This design was run with a modified .lib file in place of the original IHP SG13G2 PDK's. Gate delays, capacitances and power were changed (see the excerpt below), so these are not the results of the original IHP SG13G2. The PDK's .lef, .gds and wire RC files are unchanged.

`config.mk`:
```
export PLATFORM = ihp-sg13g2
export DESIGN_NAME = pwm_multi_gen_flat
export DESIGN_NICKNAME = d
export VERILOG_FILES = /design/src/rtl/pwm_multi_gen_if.sv /design/src/rtl/pwm_multi_gen.sv /design/src/flat_wrapper.sv
export SDC_FILE = /design/constraint.sdc
export NUM_CORES = 1
export LEC_CHECK = 0
export ABC_AREA = 1
export ABC_CLOCK_PERIOD_IN_PS = 3600
export BUFFER_PORTS_ARGS = -buffer_cell sg13g2_buf_1
export CAP_MARGIN = 20
export CORE_MARGIN = 25
export CORE_UTILIZATION = 40
export DETAILED_ROUTE_END_ITERATION = 7
export HOLD_SLACK_MARGIN = 0.06
export LIB_FILES = /design/modified/sg13g2_stdcell_typ_1p20V_25C.lib
export PLACE_DENSITY = 0.55
export SLEW_MARGIN = 20
export SYNTH_ARGS = -nofsm -noshare
export SYNTH_HDL_FRONTEND = slang
export SYNTH_SLANG_ARGS = --single-unit
```
`constraint.sdc`:
```
create_clock -name clk -period 3.6 [get_ports clk]
set_input_delay 1.08 -clock clk [delete_from_list [all_inputs] [get_ports clk]]
set_output_delay 1.08 -clock clk [all_outputs]
set_load 0.02 [all_outputs]
```
`src/rtl/pwm_multi_gen_if.sv`:
```
// Write port of pwm_multi_gen: duty/period register writes plus the one-cycle acknowledge.
interface pwm_multi_gen_if #(
  parameter int unsigned CBITS = 18,
  parameter int unsigned NCH   = 4
);
  localparam int unsigned AW = $clog2(NCH + 1);

  logic             wr_en;
  logic [AW-1:0]    wr_addr;
  logic [CBITS-1:0] wr_data;
  logic             wr_ack;

  modport master (output wr_en, output wr_addr, output wr_data, input wr_ack);
  modport slave  (input wr_en, input wr_addr, input wr_data, output wr_ack);
endinterface

```
`src/rtl/pwm_multi_gen.sv`:
```
// Multi-channel PWM: one shared period counter, NCH double-buffered duty compares.
// Define PWM_CENTER_EN for center-aligned (up/down) counting; default is edge-aligned.
module pwm_multi_gen #(
  parameter int unsigned      CBITS      = 18,
  parameter int unsigned      NCH        = 4,
  parameter logic [CBITS-1:0] DEF_PERIOD = '1
) (
  input  logic            clk,
  input  logic            rst,
  input  logic            en,
  pwm_multi_gen_if.slave  bus,
  output logic [NCH-1:0]  pwm_o,
  output logic            period_tick
);
  localparam int unsigned AW = $clog2(NCH + 1);

  logic [CBITS-1:0] r_cnt;
  logic [CBITS-1:0] r_per_pend;
  logic [CBITS-1:0] r_per_act;
  logic [CBITS-1:0] r_duty_pend [NCH];
  logic [CBITS-1:0] r_duty_act  [NCH];
  logic             r_ack;
  logic             w_wr_ok;
  logic             w_wrap;

`ifdef PWM_CENTER_EN
  typedef enum logic {DIR_UP, DIR_DN} dir_t;
  dir_t r_dir;
  // A period ends on reaching 0 while counting down; a zero period wraps every cycle.
  assign w_wrap = (r_per_act == '0) || (r_dir == DIR_DN && r_cnt == '0);
`else
  assign w_wrap = (r_cnt == r_per_act);
`endif

  assign w_wr_ok    = bus.wr_en && (bus.wr_addr <= AW'(NCH));
  assign bus.wr_ack = r_ack;

  always_ff @(posedge clk) begin
    if (rst) begin
      r_cnt       <= '0;
      r_per_pend  <= DEF_PERIOD;
      r_per_act   <= DEF_PERIOD;
      pwm_o       <= '0;
      period_tick <= 1'b0;
      r_ack       <= 1'b0;
      for (int unsigned i = 0; i < NCH; i++) begin
        r_duty_pend[i] <= '0;
        r_duty_act[i]  <= '0;
      end
`ifdef PWM_CENTER_EN
      r_dir <= DIR_UP;
`endif
    end else begin
      r_ack <= w_wr_ok;
      if (w_wr_ok) begin
        if (bus.wr_addr == AW'(NCH)) r_per_pend <= bus.wr_data;
        for (int unsigned i = 0; i < NCH; i++)
          if (bus.wr_addr == AW'(i)) r_duty_pend[i] <= bus.wr_data;
      end

      // Transfer samples pending before this cycle's write, so a write on a wrap waits a period.
      if (!en || w_wrap) begin
        r_per_act <= r_per_pend;
        for (int unsigned i = 0; i < NCH; i++) r_duty_act[i] <= r_duty_pend[i];
      end

      if (!en) begin
        r_cnt       <= '0;
        pwm_o       <= '0;
        period_tick <= 1'b0;
`ifdef PWM_CENTER_EN
        r_dir <= DIR_UP;
`endif
      end else begin
        period_tick <= w_wrap;
        for (int unsigned i = 0; i < NCH; i++) pwm_o[i] <= (r_cnt < r_duty_act[i]);
`ifdef PWM_CENTER_EN
        if (r_per_act == '0) begin
          r_cnt <= '0;
          r_dir <= DIR_UP;
        end else if (r_dir == DIR_UP) begin
          if (r_cnt == r_per_act) begin
            r_dir <= DIR_DN;
            r_cnt <= r_cnt - CBITS'(1);
          end else begin
            r_cnt <= r_cnt + CBITS'(1);
          end
        end else if (r_cnt == '0) begin
          r_dir <= DIR_UP;
          r_cnt <= (r_per_pend == '0) ? '0 : CBITS'(1);
        end else begin
          r_cnt <= r_cnt - CBITS'(1);
        end
`else
        r_cnt <= w_wrap ? '0 : r_cnt + CBITS'(1);
`endif
      end
    end
  end
endmodule

```
`src/flat_wrapper.sv`:
```
// flat-port wrapper written by rule: the top's interface ports become plain ports
module pwm_multi_gen_flat 
#(
  parameter int unsigned      CBITS      = 18,
  parameter int unsigned      NCH        = 4,
  parameter logic [CBITS-1:0] DEF_PERIOD = '1
)
  (clk, rst, en, pwm_o, period_tick, bus_wr_en, bus_wr_addr, bus_wr_data, bus_wr_ack);
  pwm_multi_gen_if #(.CBITS(CBITS), .NCH(NCH)) bus_i ();
  input  logic clk;
  input  logic rst;
  input  logic en;
  output logic [NCH-1:0] pwm_o;
  output logic period_tick;
  input wire logic [$bits(bus_i.wr_en)-1:0] bus_wr_en;
  input wire logic [$bits(bus_i.wr_addr)-1:0] bus_wr_addr;
  input wire logic [$bits(bus_i.wr_data)-1:0] bus_wr_data;
  output wire logic [$bits(bus_i.wr_ack)-1:0] bus_wr_ack;
  assign bus_i.wr_en = bus_wr_en;
  assign bus_i.wr_addr = bus_wr_addr;
  assign bus_i.wr_data = bus_wr_data;
  assign bus_wr_ack = bus_i.wr_ack;
  pwm_multi_gen #(.CBITS(CBITS), .NCH(NCH), .DEF_PERIOD(DEF_PERIOD)) u_core (.clk(clk), .rst(rst), .en(en), .bus(bus_i), .pwm_o(pwm_o), .period_tick(period_tick));
endmodule
```
`ihp-sg13g2_excerpts/config.mk`:
```
# From ihp-sg13g2/config.mk (excerpt)
# A value set with ?= is a default, which the design's own settings replace.
export DONT_USE_CELLS += \
sg13g2_lgcp_1 \
sg13g2_sighold \
sg13g2_slgcp_1 \
sg13g2_dfrbp_2
export IO_PLACER_V ?= Metal2
export IO_PLACER_H ?= Metal3
export CORE_MARGIN ?= 17.5
export PLACE_DENSITY ?= 0.65
export MIN_ROUTING_LAYER    ?= Metal2
export MAX_ROUTING_LAYER    ?= Metal5
```
`ihp-sg13g2_excerpts/tech.lef`:
```
# From ihp-sg13g2/lef/sg13g2_tech.lef (excerpt)
LAYER Metal1
  TYPE ROUTING ;
  DIRECTION HORIZONTAL ;
  PITCH 0.42 ;
  WIDTH 0.16 ;
END Metal1
LAYER Metal2
  TYPE ROUTING ;
  DIRECTION VERTICAL ;
  PITCH 0.48 ;
  WIDTH 0.20 ;
END Metal2
LAYER Metal3
  TYPE ROUTING ;
  DIRECTION HORIZONTAL ;
  PITCH 0.42 ;
  WIDTH 0.20 ;
END Metal3
LAYER Metal4
  TYPE ROUTING ;
  DIRECTION VERTICAL ;
  PITCH 0.48 ;
  WIDTH 0.20 ;
END Metal4
LAYER Metal5
  TYPE ROUTING ;
  DIRECTION HORIZONTAL ;
  PITCH 0.42 ;
  WIDTH 0.20 ;
END Metal5
# From ihp-sg13g2/lef/sg13g2_stdcell.lef (excerpt)
SITE CoreSite
  CLASS CORE ;
  SIZE 0.48 BY 3.78 ;
END CoreSite
```
`ihp-sg13g2_excerpts/setRC.tcl`:
```
# From ihp-sg13g2/setRC.tcl (excerpt)
# kohm/um and pF/um, for estimates until the routed wires are extracted.
set_layer_rc -layer Metal2 -resistance 2.53519E-03 -capacitance 1.69121E-04
set_layer_rc -layer Metal3 -resistance 1.54329E-03 -capacitance 1.82832E-04
set_layer_rc -layer Metal4 -resistance 6.31424E-04 -capacitance 1.66454E-04
set_layer_rc -layer Metal5 -resistance 6.84051E-04 -capacitance 8.57431E-05
set_wire_rc -signal -resistance 2.07259E-03 -capacitance 1.73072E-04
set_wire_rc -clock -resistance 2.48603E-03 -capacitance 1.44812E-04
```
`ihp-sg13g2_excerpts/modified/cells.lib`:
```
/* modified .lib: these are not the original PDK's values */
/* Excerpt of the modified library that the flow read. Cells: for some kinds of gate, the type with
   the most instances after synthesis. Some cells of the worst setup path after layout are included.
   Delay tables are given for some arcs of that path, cut to the rows and columns near its slews and
   loads. Further tables are examples, with their first few index points only. Everything else is
   left out. */
/* /design/modified/sg13g2_stdcell_typ_1p20V_25C.lib (modified) */
library (sg13g2_stdcell_typ_1p20V_25C) {
  delay_model : table_lookup;
  capacitive_load_unit (1,pf);
  leakage_power_unit : "1pW";
  time_unit : "1ns";
  voltage_unit : "1V";
  nom_voltage : 1.2;
  power_lut_template (POWER_7x7ds1) {
    variable_1 : input_transition_time;
    variable_2 : total_output_net_capacitance;
  }
  lu_table_template (TIMING_DELAY_7x7ds1) {
    variable_1 : input_net_transition;
    variable_2 : total_output_net_capacitance;
  }
  power_lut_template (passive_POWER_7x1ds1) {
    variable_1 : input_transition_time;
  }
  cell (sg13g2_a22oi_1) {
    area : 10.8486;
    cell_leakage_power : 111.092;
    pin (Y) {
      direction : "output";
      function : "!((A1*A2)+(B1*B2))";
      timing () {
        related_pin : "A1";
        timing_sense : negative_unate;
        timing_type : combinational;
        cell_rise (TIMING_DELAY_7x7ds1) {
          index_1 ("0.0186, 0.0966, 0.174");
          index_2 ("0.001, 0.0234");
          values ( \
            "0.0784092, 0.269047", \
            "0.118941, 0.317341", \
            "0.143043, 0.35754" \
          );
        }
      }
    }
    pin (A1) {
      direction : "input";
      capacitance : 0.00474852;
    }
    pin (A2) {
      direction : "input";
      capacitance : 0.00473641;
    }
    pin (B1) {
      direction : "input";
      capacitance : 0.00464794;
    }
    pin (B2) {
      direction : "input";
      capacitance : 0.00461355;
    }
  }
  cell (sg13g2_buf_1) {
    area : 7.2576;
    pin (X) {
      direction : "output";
      function : "A";
      timing () {
        related_pin : "A";
        timing_sense : positive_unate;
        timing_type : combinational;
        cell_fall (TIMING_DELAY_7x7ds1) {
          index_1 ("0.0186, 0.0966, 0.174, 0.3294, 0.6408");
          index_2 ("0.001, 0.0234, 0.039, 0.0648");
          values ( \
            "0.0700887, 0.143495, 0.189889, 0.266223", \
            "0.11369, 0.189041, 0.235523, 0.311918", \
            "0.14021, 0.217407, 0.264034, 0.340633", \
            "0.176524, 0.258803, 0.305304, 0.381988", \
            "0.224331, 0.315572, 0.362119, 0.438621" \
          );
        }
      }
    }
    pin (A) {
      direction : "input";
      capacitance : 0.00262553;
    }
  }
  cell (sg13g2_buf_2) {
    area : 9.072;
    cell_leakage_power : 116.189;
    pin (X) {
      direction : "output";
      function : "A";
    }
    pin (A) {
      direction : "input";
      capacitance : 0.00303834;
    }
  }
  cell (sg13g2_dfrbpq_1) {
    area : 48.9888;
    cell_leakage_power : 484.99;
    pin (Q) {
      direction : "output";
      function : "IQ";
      timing () {
        related_pin : "CLK";
        timing_sense : non_unate;
        timing_type : rising_edge;
        cell_fall (TIMING_DELAY_7x7ds1) {
          index_1 ("0.0186, 0.0966, 0.174");
          index_2 ("0.039, 0.0648, 0.108");
          values ( \
            "0.265667, 0.327936, 0.432134", \
            "0.306947, 0.369184, 0.473217", \
            "0.334433, 0.39665, 0.50068" \
          );
        }
      }
    }
    pin (CLK) {
      direction : "input";
      capacitance : 0.0034344;
      internal_power () {
        rise_power (passive_POWER_7x1ds1) {
          index_1 ("0.0186, 0.0966, 0.174");
          values ( \
            "0.00916884, 0.00884821, 0.00887013" \
          );
        }
      }
    }
    pin (D) {
      direction : "input";
      capacitance : 0.00176033;
    }
    pin (RESET_B) {
      direction : "input";
      capacitance : 0.00630746;
    }
    ff (IQ,IQN) {
      clear : "RESET_B'";
      clocked_on : "CLK";
      next_state : "D";
    }
  }
  cell (sg13g2_inv_1) {
    area : 5.4432;
    cell_leakage_power : 40.322;
    pin (Y) {
      direction : "output";
      function : "!(A)";
      internal_power () {
        related_pin : "A";
        rise_power (POWER_7x7ds1) {
          index_1 ("0.0186, 0.0966, 0.174");
          index_2 ("0.001, 0.0234");
          values ( \
            "0.00135135, 0.00173775", \
            "0.00135095, 0.00152266", \
            "0.00151425, 0.00147308" \
          );
        }
      }
    }
    pin (A) {
      direction : "input";
      capacitance : 0.0031542;
    }
  }
  cell (sg13g2_inv_2) {
    area : 7.2576;
    pin (Y) {
      direction : "output";
      function : "!(A)";
      timing () {
        related_pin : "A";
        timing_sense : negative_unate;
        timing_type : combinational;
        cell_rise (TIMING_DELAY_7x7ds1) {
          index_1 ("0.0966, 0.174, 0.3294, 0.6408");
          index_2 ("0.0468, 0.078");
          values ( \
            "0.140655, 0.190584", \
            "0.177717, 0.233637", \
            "0.235417, 0.305867", \
            "0.318634, 0.413871" \
          );
        }
      }
    }
    pin (A) {
      direction : "input";
      capacitance : 0.00624237;
    }
  }
  cell (sg13g2_nand3_1) {
    area : 9.072;
    cell_leakage_power : 66.2604;
    pin (Y) {
      direction : "output";
      function : "!(A*B*C)";
    }
    pin (A) {
      direction : "input";
      capacitance : 0.00383009;
    }
    pin (B) {
      direction : "input";
      capacitance : 0.00400262;
    }
    pin (C) {
      direction : "input";
      capacitance : 0.0039623;
    }
  }
  cell (sg13g2_nand4_1) {
    area : 10.8864;
    pin (Y) {
      direction : "output";
      function : "!(A*B*C*D)";
      timing () {
        related_pin : "A";
        timing_sense : negative_unate;
        timing_type : combinational;
        cell_fall (TIMING_DELAY_7x7ds1) {
          index_1 ("0.174, 0.3294");
          index_2 ("0.001, 0.0234, 0.039");
          values ( \
            "0.160691, 0.478337, 0.673843", \
            "0.202343, 0.573262, 0.778494" \
          );
        }
      }
    }
    pin (A) {
      direction : "input";
      capacitance : 0.00381847;
    }
    pin (B) {
      direction : "input";
      capacitance : 0.00400375;
    }
    pin (C) {
      direction : "input";
      capacitance : 0.00402866;
    }
    pin (D) {
      direction : "input";
      capacitance : 0.00398912;
    }
  }
  cell (sg13g2_nor2_1) {
    area : 7.2576;
    cell_leakage_power : 50.5833;
    pin (Y) {
      direction : "output";
      function : "!(A+B)";
      internal_power () {
        related_pin : "B";
        rise_power (POWER_7x7ds1) {
          index_1 ("0.0186, 0.0966, 0.174");
          index_2 ("0.001, 0.0234, 0.039");
          values ( \
            "0.00212556, 0.00252312, 0.00252551", \
            "0.00204618, 0.0022821, 0.0023159", \
            "0.00219281, 0.00226105, 0.00227917" \
          );
        }
      }
    }
    pin (A) {
      direction : "input";
      capacitance : 0.00398329;
    }
    pin (B) {
      direction : "input";
      capacitance : 0.00382397;
    }
  }
  cell (sg13g2_nor3_1) {
    area : 9.072;
    pin (Y) {
      direction : "output";
      function : "!(A+B+C)";
      timing () {
        related_pin : "A";
        timing_sense : negative_unate;
        timing_type : combinational;
        cell_rise (TIMING_DELAY_7x7ds1) {
          index_1 ("0.174, 0.3294");
          index_2 ("0.001, 0.0234, 0.039");
          values ( \
            "0.115514, 0.318189, 0.452628", \
            "0.135856, 0.35674, 0.493487" \
          );
        }
      }
    }
    pin (A) {
      direction : "input";
      capacitance : 0.00394438;
    }
    pin (B) {
      direction : "input";
      capacitance : 0.00395916;
    }
    pin (C) {
      direction : "input";
      capacitance : 0.00379738;
    }
  }
  cell (sg13g2_tiehi) {
    area : 7.2576;
    cell_leakage_power : 36.5816;
    pin (L_HI) {
      direction : "output";
      function : "1";
    }
  }
  cell (sg13g2_xor2_1) {
    area : 14.5152;
    cell_leakage_power : 105.346;
    pin (X) {
      direction : "output";
      function : "(A^B)";
      timing () {
        related_pin : "A";
        timing_sense : non_unate;
        timing_type : combinational;
        cell_rise (TIMING_DELAY_7x7ds1) {
          index_1 ("0.0186, 0.0966, 0.174");
          index_2 ("0.001, 0.0234, 0.039");
          values ( \
            "0.062837, 0.204014, 0.300705", \
            "0.0934534, 0.239431, 0.336437", \
            "0.11219, 0.269244, 0.367062" \
          );
        }
      }
    }
    pin (A) {
      direction : "input";
      capacitance : 0.00838809;
    }
    pin (B) {
      direction : "input";
      capacitance : 0.00749799;
    }
  }
}
```
(results with the modified .lib)
[Yosys cells after proc, flatten, opt, wreduce, memory -nomap -nowiden]
Memories as Yosys holds them, arrays and structs flattened.
Index checks and enable logic that the tools add are counted.
Cells by class
  mux-type cells: 29
  bitwise operators: 9
  reduce and logical (&&, ||, !) cells: 7
  add/sub/neg operators: 1
  shifts and indexed selects: 0
  $mul: 0
  div/mod/pow operators: 0
  order comparisons: 5
  eq/ne operators: 5
Operators with widths (number)
  $mux 18: 8
  $lt 18x18->1: 4
  $mux 1: 21
  $add 18x1->18 const B: 1
  $eq 18x18->1: 1
  $or 1x1->1: 8
  $eq 3x2->1 const B: 2
  $eq 3x1->1 const B: 1
  $eq 3x3->1 const B: 1
  $le 3x3->1 const B: 1
  $logic_not 3->1: 1
  $reduce_or 3->1: 1
  $reduce_and 2->1: 1
  $reduce_or 2->1: 1
  $logic_and 1x1->1: 1
  $logic_not 1->1: 1
  $logic_or 1x1->1: 1
  $not 1->1: 1
Word-level totals
  memories: 2
  output and inout port bits: 6
  word-level logic and storage cells: 64
  ROM bits: 0
  flip-flop bits (word level): 60
  bits of input ports: 25
  bits in latches: 0
  memory bits (writable): 144
Memories
  u_core.r_duty_act: words 4, bits a word 18, read ports 4, clocked after memory_dff 0, wr ports 4, RTL line pwm_multi_gen.sv:21  | logic [CBITS-1:0] r_duty_act [NCH];
  u_core.r_duty_pend: words 4, bits a word 18, read ports 4, clocked after memory_dff 0, wr ports 4, RTL line pwm_multi_gen.sv:20  | logic [CBITS-1:0] r_duty_pend [NCH];

[Depth between registers and ports, before layout]
  depth in word-level cells: 6
  depth in mapped cells: 16
  depth with buffers taken out: 15

[Worst setup path before layout]
No wires, ideal clock.
  kind: in2reg
  start point: in rst
  end point: mem u_core.r_duty_pend[0][10]
  setup time: 0.133 ns
  setup slack: 1.153 ns
  buffers on the path: 4
  cell stages on the path: 10
  arrival time: 2.314 ns
  data required time: 3.467 ns
  path through: buf_2 -> nor3_1 -> inv_1 -> nor2_1 -> buf_2 -> nor2_1 -> buf_1 -> buf_2 -> a22oi_1 -> inv_1
RTL lines
  start, declared: RTL line flat_wrapper.sv:11  | input logic rst;
  end, declared: RTL line pwm_multi_gen.sv:20

[Use of the excerpt's cells after synthesis]
Cells by type
  inv_1: number 355, area of all instances 1932.3 um2
  nor2_1: number 327, area of all instances 2373.2 um2
  dfrbpq_1: number 204, area of all instances 9993.7 um2
  nor3_1: number 136, area of all instances 1233.8 um2
  a22oi_1: number 103, area of all instances 1117.4 um2
  buf_2: number 36, area of all instances 326.6 um2
  buf_1: number 19, area of all instances 137.9 um2
  xor2_1: number 10, area of all instances 145.2 um2
  nand3_1: number 5, area of all instances 45.4 um2
  inv_2: number 5, area of all instances 36.3 um2
  nand4_1: number 4, area of all instances 43.5 um2
  tiehi: number 1, area of all instances 7.3 um2
  types not in the excerpt (15): number 146, area of all instances 1645.7 um2
  all cells: number 1351, area of all instances 19038.2 um2

[Cell delays on the worst setup path of the routed design]
Loads are pin plus wire capacitance. Wire resistance can move a delay away from a plain table lookup.
Launch
  kind: reg2reg
  launch clock arrival: 0.4411 ns
Arc by arc
  dfrbpq_1: arc CLK -> Q, transitions rise -> fall, wire delay to the input 0.0000 ns, input transition 0.0402 ns, fanout 8, load capacitance 0.0567 pF, arc delay 0.3186 ns, output arrival 0.7597 ns
  inv_2: arc A -> Y, transitions fall -> rise, wire delay to the input 0.0010 ns, input transition 0.1942 ns, fanout 7, load capacitance 0.0542 pF, arc delay 0.1986 ns, output arrival 0.9594 ns
  nor2_1: arc B -> Y, transitions rise -> fall, wire delay to the input 0.0007 ns, input transition 0.1582 ns, fanout 1, load capacitance 0.0046 pF, arc delay 0.0662 ns, output arrival 1.0262 ns
  nor3_1: arc B -> Y, transitions fall -> rise, wire delay to the input 0.0000 ns, input transition 0.0448 ns, fanout 1, load capacitance 0.0152 pF, arc delay 0.2022 ns, output arrival 1.2285 ns
  nand4_1: arc A -> Y, transitions rise -> fall, wire delay to the input 0.0004 ns, input transition 0.2188 ns, fanout 1, load capacitance 0.0074 pF, arc delay 0.2677 ns, output arrival 1.4966 ns
  nor3_1: arc A -> Y, transitions fall -> rise, wire delay to the input 0.0001 ns, input transition 0.2213 ns, fanout 3, load capacitance 0.0151 pF, arc delay 0.2530 ns, output arrival 1.7497 ns
  nor2_1: arc B -> Y, transitions rise -> fall, wire delay to the input 0.0002 ns, input transition 0.2348 ns, fanout 7, load capacitance 0.0671 pF, arc delay 0.2892 ns, output arrival 2.0391 ns
  buf_1: arc A -> X, transitions fall -> fall, wire delay to the input 0.0048 ns, input transition 0.2338 ns, fanout 8, load capacitance 0.0350 pF, arc delay 0.2678 ns, output arrival 2.3117 ns
  buf_1: arc A -> X, transitions fall -> fall, wire delay to the input 0.0004 ns, input transition 0.1534 ns, fanout 4, load capacitance 0.0177 pF, arc delay 0.1902 ns, output arrival 2.5023 ns
  nor3_1: arc C -> Y, transitions fall -> rise, wire delay to the input 0.0001 ns, input transition 0.0867 ns, fanout 1, load capacitance 0.0207 pF, arc delay 0.2512 ns, output arrival 2.7536 ns
  nor2_1: arc B -> Y, transitions rise -> fall, wire delay to the input 0.0005 ns, input transition 0.2854 ns, fanout 1, load capacitance 0.0037 pF, arc delay 0.0783 ns, output arrival 2.8325 ns
  inv_1: arc A -> Y, transitions fall -> rise, wire delay to the input 0.0000 ns, input transition 0.0594 ns, fanout 1, load capacitance 0.0020 pF, arc delay 0.0377 ns, output arrival 2.8702 ns
At the end point
  arrival time: 2.8702 ns
  data required time: 3.9190 ns
  setup slack: 1.0487 ns

(results with the modified .lib)
==> flow_metrics.env <==
export IMPL_drv_cap=0
export IMPL_core_area_um2=46800
export IMPL_holdBufCountCts=0
export IMPL_final_setup_tns_ps=0
export IMPL_overflow=0
export IMPL_io_buffers=30
export IMPL_setup_viol=0
export IMPL_antenna_found_initial=0
export IMPL_slowest_stage="dfrbpq_1"
export IMPL_hp_class="reg -> reg"
export IMPL_slew_violations=0
export IMPL_area_delta_synth_final_pct=15.1
export IMPL_cts_max_path_buffers=3
export IMPL_ys_seq_elements=204
export IMPL_die_h_um=268
export IMPL_cts_root_buf="buf_8"
export IMPL_cts_sinks=204
export IMPL_max_vdd_ir_drop_mv=3.47
export IMPL_layout_common_cells="inv_1 (355), nor2_1 (327), dfrbpq_1 (204), tiehi (204), nor3_1 (136)"
export IMPL_reg2reg_depth=11
export IMPL_synth_seq_area_share_pct=52.5
export IMPL_drv_fanout=0
export IMPL_layout_commonest_cell="inv_1"
export IMPL_clk_latency_ps=440
export IMPL_critPathRequiredTime_ps=3920
export IMPL_gp_congestion=0.483
export IMPL_cts_setup_buffers=0
export IMPL_cp_arrival_ps=2870
export IMPL_yosysWarningCount=1
export IMPL_slew_headroom_pct=77.9
export IMPL_synth_comb_area_leader="simple AND/OR/NAND/NOR gates"
export IMPL_dpl_cell_count=1593
export IMPL_nNetsFinal=1651
export IMPL_grt_pass1_vias=8783
export IMPL_rows=57
export IMPL_avgSynthCellArea_um2=14.1
export IMPL_dieArea_um2=71900
export IMPL_final_period_utilization_pct=70.9
export IMPL_leakage_nw=1050
export IMPL_place_area_um2=20500
export IMPL_io_pins=31
export IMPL_drt_initial_drc_count=395
export IMPL_fillCellCount=2945
export IMPL_taps=0
export IMPL_worst_r2r_endpoint="u_core.r_duty_act[2][2]$_SDFFCE_PN0P_"
export IMPL_startpoint="u_core.r_cnt[2]$_SDFF_PP0_"
export IMPL_fin_skew_ps=6.74
export IMPL_cp_start_kind="register"
export IMPL_n_antenna_cell=0
export IMPL_synth_compound_area_share_pct=6.86
export IMPL_reg2reg_from="u_core.r_cnt[2]$_SDFF_PP0_"
export IMPL_cts_tree="done"
export IMPL_tightest_slew_ps=554
export IMPL_gr_usage_all_layers_pct=6.75
export IMPL_crit_end="u_core.r_duty_act[2][2]$_SDFFCE_PN0P_"
export IMPL_start_util_pct=40.6
export IMPL_r2r_slack_ps=1050
export IMPL_grt_pass1_wl_mm=57.0
export IMPL_dr_pass1_iters=4
export IMPL_die_x_um=268
export IMPL_crit_path_end_kind="register"
export IMPL_synth_xor_area_share_pct=1.14
export IMPL_wl_per_cell_um=22.4
export IMPL_crit_chain="inv_2 -> nor2_1 -> nor3_1 -> nand4_1 -> nor3_1 -> nor2_1 -> buf_1 -> buf_1 -> nor3_1 -> nor2_1 -> inv_1"
export IMPL_synthDistinctLibCells=27
export IMPL_crit_path_max_incr_delay_ps=320
export IMPL_drive_above_1_share_pct=3.20
export IMPL_status="finished, final reports clean"
export IMPL_fmax_mhz=392
export IMPL_routed_wl_mm=36.5
export IMPL_synth_mux_area_fraction_pct=0
export IMPL_hold_viol_final=0
export IMPL_vias=8216
export IMPL_drtAntennaViolNets=0
export IMPL_grt_max_degree=9
export IMPL_utilization_pct=46.8
export IMPL_stdcell_area_um2=21900
export IMPL_synthSimpleGateAreaFrac_pct=24.9
export IMPL_numCtsBuffers=31
export IMPL_p_per_area_nw_per_um2=225
export IMPL_synth_area_um2=19000
export IMPL_crit_type="reg -> reg"
export IMPL_htreeDepth=2
export IMPL_fin_crit_ps=2550
export IMPL_p_total_w=0.00493
export IMPL_avgViaCountPerCell=5.05
export IMPL_netlist_instances=1351
export IMPL_crit_path_max_fanout=8
export IMPL_clkSlewWorstSetupHoldPaths_ps=40
export IMPL_instances_no_fill=1627
export IMPL_dpl_hpwl_mm=28.9
export IMPL_drcViolationCount=0
export IMPL_rsz0062_at_grt="no"
export IMPL_post_cts_resized=0
worst max-delay path, delay by kind of cell, from the launching register on:
kind	cells	cell delay, ps
buffers and inverters	4	700
AND/OR/NAND/NOR	7	1410
flip-flops	1	320
final cells by class:
cell class | instances | area, um2 | area share [%]
tie | 204 | 1480 | 6.75
clock inverter | 1 | 10.9 | 0.0497
sequential | 204 | 9990 | 45.6
timing repair buffer | 108 | 787 | 3.59
inverter | 362 | 1990 | 9.08
clock buffer | 33 | 1390 | 6.33
multi-input combinational | 715 | 6270 | 28.6
per-layer routing:
layer   part of all wire, %  GRT usage, %  wire (um)  vias up
Metal5                    0             0          0        -
Metal4                  1.1        0.0238        408        0
Metal3                   52          12.7      19000       82
Metal2                   47          14.3      17100     3514
Metal1                    -             -          -     4620
logic make-up (layout without fill, tap and decap cells):
| kind of cell | Yosys count | count (layout) |
|---|---|---|
| AO/OA/AOI/OAI | 122 | 122 |
| XOR/XNOR | 15 | 15 |
| other | 1 | 204 |
| AND/OR/NAND/NOR | 578 | 578 |
| buffers and inverters | 431 | 504 |
| flip-flops | 204 | 204 |
cell usage after synthesis:
| master | n | area share (%) |
|---|---|---|
| nand3b_1 | 2 | 0.13 |
| nor2_1 | 327 | 12 |
| nor3_1 | 136 | 6.5 |
| nor3_2 | 2 | 0.17 |
| buf_1 | 19 | 0.72 |
| buf_2 | 36 | 1.7 |
| xor2_1 | 10 | 0.76 |
| nand3_1 | 5 | 0.24 |
| nor2b_1 | 77 | 3.7 |
| a21oi_1 | 16 | 0.76 |
| tiehi | 1 | 0.038 |
| inv_2 | 5 | 0.19 |
| a221oi_1 | 3 | 0.23 |
| nor4_1 | 13 | 0.74 |
| nand2_1 | 5 | 0.19 |
| nand4_1 | 4 | 0.23 |
| nor2_2 | 1 | 0.057 |
| inv_4 | 2 | 0.11 |
| xnor2_1 | 5 | 0.38 |
| dfrbpq_1 | 204 | 52 |
| nor4_2 | 3 | 0.34 |
| buf_16 | 2 | 0.48 |
| buf_8 | 6 | 0.74 |
| nand2_2 | 3 | 0.17 |
| buf_4 | 6 | 0.46 |
| inv_1 | 355 | 10 |
| a22oi_1 | 103 | 5.9 |
through the flow:
stage	setup slack [ps]	hold WS, ps
floorplan	1150	311
global placement	726	323
detailed placement	707	326
CTS	1010	342
global route	740	359
finish	1050	332
worst min-delay path by stage:
stage | endpoint | depth (start not counted) | start
6_report | u_core.r_per_act[9]$_SDFFE_PP1P_ | 2 | u_core.r_per_pend[9]$_SDFFE_PP1P_
5_1_grt | u_core.r_per_act[9]$_SDFFE_PP1P_ | 2 | u_core.r_per_pend[9]$_SDFFE_PP1P_
4_1_cts | u_core.r_per_act[2]$_SDFFE_PP1P_ | 2 | u_core.r_per_pend[2]$_SDFFE_PP1P_
3_5_place_dp | u_core.r_per_act[9]$_SDFFE_PP1P_ | 2 | u_core.r_per_pend[9]$_SDFFE_PP1P_
3_3_place_gp | u_core.r_per_act[2]$_SDFFE_PP1P_ | 2 | u_core.r_per_pend[2]$_SDFFE_PP1P_
2_1_floorplan | u_core.r_per_act[0]$_SDFFE_PP1P_ | 2 | u_core.r_per_pend[0]$_SDFFE_PP1P_
state kept, by name, summed over array words and instances (netlist names):
register            count
u_core.bus.wr_ack       1
u_core.r_duty_act      72
u_core.r_cnt           18
u_core.r_per_act       18
u_core.r_per_pend      18
u_core.period_tick      1
u_core.r_duty_pend     72
u_core.pwm_o            4
where the power goes:
part	switching (W)	internal, W
Combinational	0.000148	0.0000515
Clock	0.000766	0.00140
Sequential	0.0000168	0.00254
(Power assumes the default switching activity.)
